### src/rtl/period_meter.sv
// Period and high-time meter for a slow asynchronous square wave, counted in clk cycles.
// Optional running min/max of the measured period when PERIOD_MINMAX_EN is defined.
module period_meter #(
  parameter int COUNT_WIDTH = 24,
  parameter int MAX_PERIOD  = 24000000,
  parameter int SYNC_STAGES = 2
) (
  input  logic                 clk,
  input  logic                 rst,
  input  logic                 en,
  input  logic                 sig_in,
`ifdef PERIOD_MINMAX_EN
  input  logic                 minmax_clr,
  output logic [COUNT_WIDTH:0] min_period,
  output logic [COUNT_WIDTH:0] max_period,
`endif
  output logic [COUNT_WIDTH:0] period,
  output logic [COUNT_WIDTH:0] high_time,
  output logic                 period_valid,
  output logic                 timeout
);

  localparam int W = COUNT_WIDTH + 1;
  localparam logic [W-1:0] MAX_CNT = W'(MAX_PERIOD);

  typedef enum logic [1:0] {S_IDLE, S_MEASURE, S_TIMEOUT} state_t;

  state_t                 state_q, state_d;
  logic [SYNC_STAGES-1:0] sync_q;
  logic                   dly_q;
  logic [W-1:0]           count_q, count_d;
  logic [W-1:0]           period_q, period_d;
  logic [W-1:0]           high_q, high_d;
  logic [W-1:0]           latch_q, latch_d;
  logic                   valid_q, valid_d;
  logic                   timeout_q, timeout_d;

  logic         rise, fall, at_max;
  logic [W-1:0] count_inc;

  // Synchronizer chain followed by a one-flop delay for edge detection
  always_ff @(posedge clk or posedge rst) begin
    if (rst) begin
      sync_q <= '0;
      dly_q  <= 1'b0;
    end else begin
      sync_q <= {sync_q[SYNC_STAGES-2:0], sig_in};
      dly_q  <= sync_q[SYNC_STAGES-1];
    end
  end

  assign rise      = sync_q[SYNC_STAGES-1] & ~dly_q;
  assign fall      = ~sync_q[SYNC_STAGES-1] & dly_q;
  assign count_inc = count_q + W'(1);
  assign at_max    = (count_inc == MAX_CNT);

  always_ff @(posedge clk or posedge rst) begin
    if (rst) begin
      state_q   <= S_IDLE;
      count_q   <= '0;
      period_q  <= '0;
      high_q    <= '0;
      latch_q   <= '0;
      valid_q   <= 1'b0;
      timeout_q <= 1'b0;
    end else begin
      state_q   <= state_d;
      count_q   <= count_d;
      period_q  <= period_d;
      high_q    <= high_d;
      latch_q   <= latch_d;
      valid_q   <= valid_d;
      timeout_q <= timeout_d;
    end
  end

  always_comb begin
    state_d = state_q;
    if (!en) begin
      state_d = S_IDLE;
    end else begin
      case (state_q)
        S_IDLE:    if (rise) state_d = S_MEASURE;
        S_MEASURE: if (!rise && at_max) state_d = S_TIMEOUT;
        S_TIMEOUT: if (rise) state_d = S_MEASURE;
        default:   state_d = S_IDLE;
      endcase
    end
  end

  // A rise on the terminal count still wins: it is a legal MAX_PERIOD measurement
  always_comb begin
    count_d   = count_q;
    period_d  = period_q;
    high_d    = high_q;
    latch_d   = latch_q;
    valid_d   = 1'b0;
    timeout_d = timeout_q;
    if (!en) begin
      count_d   = '0;
      timeout_d = 1'b0;
    end else begin
      case (state_q)
        S_MEASURE: begin
          if (rise) begin
            period_d = count_inc;
            high_d   = latch_q;
            valid_d  = 1'b1;
            count_d  = '0;
          end else if (at_max) begin
            timeout_d = 1'b1;
            count_d   = '0;
          end else begin
            count_d = count_inc;
          end
          if (fall) latch_d = count_inc;
        end
        S_TIMEOUT: begin
          count_d = '0;
          if (rise) timeout_d = 1'b0;
        end
        default: count_d = '0;
      endcase
    end
  end

  assign period       = period_q;
  assign high_time    = high_q;
  assign period_valid = valid_q;
  assign timeout      = timeout_q;

`ifdef PERIOD_MINMAX_EN
  logic [W-1:0] min_q, max_q;

  // Tracks the published result, so it trails period_valid by one cycle
  always_ff @(posedge clk or posedge rst) begin
    if (rst) begin
      min_q <= '1;
      max_q <= '0;
    end else if (minmax_clr) begin
      min_q <= '1;
      max_q <= '0;
    end else if (valid_q) begin
      if (period_q < min_q) min_q <= period_q;
      if (period_q > max_q) max_q <= period_q;
    end
  end

  assign min_period = min_q;
  assign max_period = max_q;
`endif

endmodule

### config.mk
export PLATFORM = ihp-sg13g2
export DESIGN_NAME = period_meter
export DESIGN_NICKNAME = d
export VERILOG_FILES = /design/src/rtl/period_meter.sv
export SDC_FILE = /design/constraint.sdc
export NUM_CORES = 1
export LEC_CHECK = 0
export ABC_AREA = 1
export BUFFER_PORTS_ARGS = -buffer_cell sg13g2_buf_2
export CAP_MARGIN = 20
export CORE_UTILIZATION = 53
export DETAILED_ROUTE_END_ITERATION = 10
export GPL_TIMING_DRIVEN = 0
export PLACE_DENSITY = 0.74
export SYNTH_ARGS = -nofsm -noshare
export SYNTH_HDL_FRONTEND = slang
export SYNTH_SLANG_ARGS = --single-unit
export TNS_END_PERCENT = 10
### constraint.sdc
create_clock -name clk -period 3.6 [get_ports clk]
set_input_delay 0.36 -clock clk [delete_from_list [all_inputs] [get_ports clk]]
set_output_delay 0.36 -clock clk [all_outputs]
set_load 0.02 [all_outputs]
## Yosys cells after proc, flatten, opt, wreduce, memory -nomap -nowiden

Cells that the tools add are included.

| word-level totals | value |
|---|---|
| bits in registers | 107 |
| input port bits | 4 |
| output and inout port bits | 52 |
| logic and storage cells | 47 |

| cells by class | value |
|---|---|
| $add $sub $neg | 1 |
| equality and inequality tests | 9 |
| multiplexer cells | 16 |
| bitwise gates (word level) | 4 |
| reductions and logical operators | 8 |

Operators with widths:

| operator | number |
|---|---|
| $mux W25 | 4 |
| $add A25 B1 Y25 const B | 1 |
| $eq A25 B25 Y1 const B | 1 |
| $ne A3 B3 Y1 const B | 4 |
| $mux W1 | 7 |
| $mux W2 | 3 |
| $reduce_and A3 Y1 | 2 |
| $pmux W2 S2 | 1 |
| $reduce_and A4 Y1 | 1 |
| $ne A3 B1 Y1 const B | 1 |
| $ne A3 B2 Y1 const B | 1 |
| $and A1 B1 Y1 | 2 |
| $eq A2 B1 Y1 const B | 1 |
| $eq A2 B2 Y1 const B | 1 |
| $logic_not A2 Y1 | 1 |
| $not A1 Y1 | 2 |
| $pmux W1 S2 | 1 |
| $reduce_and A2 Y1 | 1 |
| $reduce_or A2 Y1 | 1 |
| $logic_and A1 B1 Y1 | 1 |
| $logic_not A1 Y1 | 1 |

## Depth between registers and ports, before layout

Gate-level depths: netlist of the first run.

| depth | value |
|---|---|
| word-level depth | 7 |
| depth in mapped cells | 18 |
| gate-level depth less buffers | 18 |

## Worst setup path before layout of the first run

No wires, ideal clock.

| timing path | value |
|---|---|
| kind | reg-to-reg |
| start | register count_q[0] |
| end | register count_q[21] |
| library setup time | 0.123 ns |
| arrival | 2.350 ns |
| required time | 3.477 ns |
| setup slack | 1.127 ns |
| cell stages (with the launch flop) | 17 |
| path buffers | 1 |
| period minus slack after synthesis | 2.473 ns |
| cell sequence | dfrbpq_1 -> nand3_1 -> nor3_2 -> nand4_1 -> nor3_2 -> nand4_1 -> nor3_2 -> nand4_1 -> nor3_2 -> nand3_1 -> nand2_1 -> nand2_2 -> inv_2 -> nor3_1 -> nand2b_1 -> buf_8 -> nor2_1 |

| on the way | value |
|---|---|
| longest elaborated chain between the ends | 6 |

Ends and longest elaborated chain:

| item | RTL line | text |
|---|---|---|
| from (decl) | 31 | `logic [W-1:0] count_q, count_d;` |
| from (signal assigned) | 68 | `count_q <= count_d;` |
| $add A25 B1 Y25 * | 54 | `assign count_inc = count_q + W'(1);` |
| $eq A25 B25 Y1 | 55 | `assign at_max = (count_inc == MAX_CNT);` |
| $mux W25 * | 110 | `end else if (at_max) begin` |
| $mux W25 * | 105 | `if (rise) begin` |
| $mux W25 * | 103 | `case (state_q)` |
| $mux W25 * | 99 | `if (!en) begin` |
| net count_d[21] | 31 |  |

Mark *: on every way through the listed nets, which the timed path passes. The rest lies on a longest branch.
A chain may end at the register's enable or synchronous reset.

## Final worst setup path of the first run

Same ends and word-level chain as after synthesis.

==> results.toml, run 1 <==
[power_and_ir_drop]
peakVddDrop_v = 0.00466
power_density_mw_per_mm2 = 351
p_leak_nw = 377

[timing]
fin_ws_ns = 0.414
fin_worst_skew_ns = 0.00551
finalHoldViolCount = 0
max_slew.worst_pin.slew_ns = 0.320
drv_fanout = 1
holdWs_ns = 0.111
tns_ns = 0
rsz0062_at_grt = "false"
fin_crit_sh_pct = 88.5
finalSetupViolations = 0
slew_viol_final = 0
fmax_ghz = 0.314
period_minus_slack_ns = 3.19
relSlewSlack_pct = 87.2

[grt]
grt_pass1_vias = 3235
antenna_found_initial = 0
grt_max_degree = 17
grt_pass1_wl_mm = 21.2
grt.overflow.total = 0
grt_usage_pct = 7.55

[yosys]
synth_seq_cells = 107
synth_comb_area_leader = "simple AND/OR/NAND/NOR gates"
yosysWarningCount = 1
syn_area_per_cell_sq_um = 20.2
synthDistinctLibCells = 24
synth_xor_area_share_pct = 2.02
synth_compound_area_share_pct = 6.66
yosysSeqAreaShare_pct = 66.3
syn-num-nets = 396
syn_inst = 392
synthSimpleGateAreaFrac_pct = 15.8
synth_mux_area_share_pct = 5.74
syn_area_sq_mm = 0.00791

[floorplan]
initial_utilization_pct = 55.6
tap_cells = 0
core_area_sq_mm = 0.0142
die_x_microns = 157
io_pins = 56
rows = 31
dieHeight_microns = 157
die_area_sq_mm = 0.0247

[detailed_routing]
wl_per_cell_microns = 25.8
drcViolationCount = 0
wirelength_mm = 13.1
dr.pass1.iters = 4
vias_per_cell = 5.96
wl_metal2_mm = 7.09
vias = 3016
initialDrtViolationCount = 117
ant_nets = 0
metal4_length_microns = 204
metal3WireLength_mm = 5.77

[cts]
cts_buffers = 17
cts.clk_slew.worst_paths_ns = 0.04
cts-hold-fix-buffers = 0
cts_buffer_depth = 2
cts_tree = "built"
clock_latency_ns = 0.34
h-tree-depth = 4
cts_root_buffer = "buf_4"
cts.repair.resized = 0
postCtsSetupBuffers = 0
clkSinkCount = 107

[critical_path]
cp-end-kind = "register"
cp_max_fo = 8
slowest_stage = "nand4_1"
cp_top_family = "simple AND/OR/NAND/NOR gates"
r2r_end = "count_q[21]"
crit_buf_inv = 4
cp_cell_sequence = "nand3_1 -> nor3_2 -> nand4_1 -> nor3_2 -> nand4_1 -> buf_2 -> nor3_2 -> nand4_1 -> nor3_2 -> nand4_1 -> nand2_2 -> inv_2 -> nor3_1 -> nand2b_1 -> buf_8 -> buf_1 -> nor2_1"
crit_start = "count_q[0]"
worstSetupPathType = "reg2reg"
worst_setup_path_start_kind = "register"
r2r-start = "count_q[0]"
worst_ep_required_time_ns = 3.81
r2r_cells = 17
cpPeakStageDelay_ns = 0.34
arrival_ns = 3.40
r2r_slack_ns = 0.41

[placement]
place_ws_ns = 0.346
portBuffers = 55
place_congestion = 0.477
dp_hpwl_mm = 10.0

[hold_path]
hp-start = "sig_in"
min_path_type = "in2reg"
hold_path_end = "sync_q[0]"
min_path_cells = 1

[status]
status = "complete, but fails checks"
violations = "max-fanout violations"

[finish]
antennaDiodeCount = 0
nets = 507
drive_gt1_share_pct = 17.4
area_delta_synth_final_pct = 15.0

[job]
maxCapViolCount = 0
## worst max path at each step
stage                              end  cells after the start
after floorplan            count_q[21]                     16
after detailed placement   count_q[22]                     16
after global placement    period_valid                      2
after CTS                  count_q[21]                     16
after global routing       count_q[21]                     17
final                      count_q[21]                     17
## synth_stat cells
| cell type | n | area, sq um |
|---|---|---|
| inv_2 | 1 | 7.26 |
| nor3_1 | 2 | 18.1 |
| dfrbpq_1 | 107 | 5240 |
| nor2_1 | 74 | 537 |
| a21oi_1 | 52 | 472 |
| nand2b_1 | 10 | 90.7 |
| xor2_1 | 2 | 29.0 |
| inv_1 | 26 | 142 |
| and2_1 | 1 | 9.07 |
| and3_1 | 1 | 12.7 |
| nand4_1 | 9 | 98.0 |
| nor4_1 | 3 | 32.7 |
| nor2b_1 | 4 | 36.3 |
| nand2_2 | 1 | 10.9 |
| nor3_2 | 4 | 65.3 |
| mux2_1 | 25 | 454 |
| or2_1 | 1 | 9.07 |
| o21ai_1 | 6 | 54.4 |
| buf_1 | 14 | 102 |
| xnor2_1 | 9 | 131 |
| buf_8 | 1 | 23.6 |
| nand2_1 | 21 | 152 |
| nor2_2 | 8 | 87.1 |
| nand3_1 | 10 | 90.7 |
## cells by family after synthesis
group / after synthesis
simple gates: 149
flops: 107
compound gates: 58
buf+inv: 42
mux: 25
xor+xnor: 11
## cell usage in the layout (no fill, tap or decap), drive strengths merged
cell type	count
mux2	25
nor2b	4
or2	1
nor3	6
and3	1
nand3	10
nand2b	10
nand4	9
buf	124
nor2	82
and2	1
xor2	2
inv	32
nor4	3
xnor2	9
o21ai	6
a21oi	52
dfrbpq	107
nand2	22
## registers in the layout, summed over array words and instances (netlist names)
signal / cells
state_q: 2
high_time: 25
latch_q: 25
count_q: 25
period_valid: 1
period: 25
sync_q: 2
dly_q: 1
timeout: 1
## per-stage QoR
stage	std cells	power, mW	utilization, %	area, sq um
finish	506	3.19	63.9	9090
global route	506	3.32	63.9	9090
CTS	502	3.22	63.7	9060
detailed placement	480	2.61	60.7	8640
global placement	447	2.60	59.1	8400
floorplan	392	2.39	-	7910
## report_power, final
group          switching (mW)  total [mW]  internal, mW
registers              0.0951        2.10          2.01
clock network           0.271       0.611         0.340
logic                   0.263       0.478         0.215
## metal layers
metal	vias up	GRT usage, %	part of all wire (%)
Metal5	-	0	0
Metal4	0	0	1.6
Metal3	38	11.7	44
Metal2	1377	19.3	54
Metal1	1601	-	-
## final cells by class
cell class	instances	area (sq um)
repair buffers	92	769
multi-input cells	243	2390
inverters	27	149
clock buffers	17	392
clock inverters	5	27.2
flip-flops and latches	107	5240
plain buffers	15	125
fillers	677	5140
Power figures use the tool's default switching activity.
==> run 2, diff against run 1 <==
Settings changed: CORE_UTILIZATION 53 to 51.
Clock period 3.6 ns to 2.8 ns, I/O delays scaled along.
==> run 2 against run 1 <==
  * The run still ends with max-fanout violations unresolved
  * Sequential share of layout area down 0.66 points
  * Combinational power up 29%
  * Sequential cell count unchanged
  * Wire length up 6.4%
  * Utilization down 2.5 points
  * Clock skew down 0.0023 ns
  * Cell area up 1.2%
  * Cell count up 2.6%
  * Clock power up 31%
  * Power up 29%
  * Register-to-register slack worse by 0.27 ns
  * Critical path type unchanged
  * Largest cell class unchanged
  * Highest routed layer unchanged
==> results.toml, run 2 (same netlist as run 1, synthesis figures left out) <==
[status]
status = "complete, but fails checks"
violations = "max-fanout violations"

[critical_path]
r2r-start = "count_q[0]"
r2r_slack_ns = 0.15
r2r_end = "count_q[10]"
worst_setup_path_start_kind = "register"
cp_max_fo = 8
r2r_cells = 19
worstSetupPathType = "reg2reg"
arrival_ns = 2.87
cp-end-kind = "register"
worst_ep_required_time_ns = 3.01

[power_and_ir_drop]
power.internal_mw = 3.29
switching_share_pct = 20.1
power_density_mw_per_mm2 = 448
peakVddDrop_v = 0.00597
p_seq_share_pct = 65.6
pwr-share-clk_pct = 19.5
p_comb_share_pct = 14.9
p_leak_nw = 416
power_mw = 4.12
p_sw_uw = 829

[floorplan]
core_area_sq_mm = 0.0150
die_x_microns = 160
die_area_sq_mm = 0.0254
initial_utilization_pct = 52.8
tap_cells = 0
io_pins = 56
rows = 32
dieHeight_microns = 160

[detailed_routing]
dr.pass1.iters = 4
drcViolationCount = 0
initialDrtViolationCount = 185
metal3WireLength_mm = 6.21
wl_per_cell_microns = 26.8
wirelength_mm = 13.9
metal4_length_microns = 432
ant_nets = 0
vias_per_cell = 6.01
wl_metal2_mm = 7.26
vias = 3120

[hold_path]
min_path_cells = 3
hold_path_end = "state_q[1]"
min_path_type = "in2reg"
hp-start = "en"

[finish]
area_delta_synth_final_pct = 16.4
drive_gt1_share_pct = 17.5
antennaDiodeCount = 0
nets = 520
final_common_cell = "dfrbpq_1"
fillers = 733
final_cell_mix = "106 x dfrbpq_1, 74 x nor2_1, 60 x buf_1"
final_cells = 519

[cts]
cts_buffer_depth = 2
cts.clk_slew.worst_paths_ns = 0.04
cts_tree = "built"
clkSinkCount = 107
cts_root_buffer = "buf_4"
clock_latency_ns = 0.34
cts_buffers = 17
h-tree-depth = 4

[grt]
grt_max_degree = 17
antenna_found_initial = 0
grt_pass1_wl_mm = 22.5
grt_usage_pct = 7.70
grt_pass1_vias = 3342
grt.overflow.total = 0

[timing]
finalHoldViolCount = 0
period_minus_slack_ns = 2.65
drv_fanout = 1
slew_viol_final = 0
fin_crit_sh_pct = 94.8
fin_worst_skew_ns = 0.00321
finalSetupViolations = 0
max_slew.worst_pin.slew_ns = 0.279
relSlewSlack_pct = 88.9
fmax_ghz = 0.377
fin_ws_ns = 0.147

[placement]
place_ws_ns = -0.454
dp_hpwl_mm = 10.4
dpl.cell_count = 481
place_congestion = 0.486
portBuffers = 55

[job]
maxCapViolCount = 0
run 2: critical path, cell delays in order (launching register included):
cell and delay (ns):
dfrbpq_2 0.22, nand3_1 0.14, nor3_2 0.17, nand4_1 0.13, buf_2 0.12, nor3_2 0.15, nand4_1 0.20, nor3_2 0.18
nand4_1 0.13, buf_2 0.12, nor3_2 0.19, nand3_1 0.14, nand2_1 0.07, nand2_2 0.06, inv_2 0.06, nor3_1 0.04
nand2b_1 0.12, buf_8 0.10, buf_2 0.14, nor2_2 0.07
run 2: area by class of cell:
type / instances / area [sq um] / share of cell area, %
clock buffers: 17 / 392 / 4.26
inverters: 27 / 149 / 1.62
flip-flops and latches: 107 / 5240 / 57.0
clock inverters: 5 / 27.2 / 0.296
repair buffers: 105 / 876 / 9.52
multi-input cells: 243 / 2390 / 26.0
plain buffers: 15 / 125 / 1.36
run 2: worst max-delay path by stage:
stage | from | end | depth (start not counted)
finish | count_q[0] | count_q[10] | 19
detailed placement | count_q[0] | count_q[21] | 16
CTS | count_q[0] | count_q[21] | 17
global placement | rst | high_time[20] | 2
floorplan | count_q[0] | count_q[21] | 16
global route | count_q[0] | count_q[21] | 19
run 2: metal layers:
layer	vias to the layer above	global-route usage (%)	part of all wire, %
Metal1	1639	-	-
Metal2	1414	19.3	52
Metal4	0	0.106	3.1
Metal5	-	0	0
Metal3	67	12.2	45
run 2: power by group through the flow:
stage | Sequential (mW) | Clock [mW] | Combinational [mW]
after global routing | 2.74 | 0.868 | 0.684
after floorplan | 2.86 | 0 | 0.205
final | 2.70 | 0.802 | 0.616
after CTS | 2.71 | 0.814 | 0.634
after global placement | 2.73 | 0 | 0.609
after detailed placement | 2.73 | 0 | 0.630
run 2: through the flow:
| stage | setup TNS [ns] | util [%] | hold WS [ns] | cell area (sq um) |
|---|---|---|---|---|
| 2_1_floorplan | 0 | - | 0.184 | 7910 |
| 3_3_place_gp | -19.14 | 56.1 | 0.189 | 8400 |
| 3_5_place_dp | -4.56 | 57.8 | 0.185 | 8650 |
| 4_1_cts | 0 | 60.8 | 0.0116 | 9110 |
| 5_1_grt | -0.464 | 61.4 | 0.128 | 9200 |
| 6_report | 0 | 61.4 | 0.158 | 9200 |
run 2: what timing repair did:
action	in CTS	in global routing
resized for setup	1	1
setup buffers	5	10
endpoints found under the setup margin	18	13
pin swaps	4	9
endpoints found under the hold margin	0	1
hold buffers	0	1
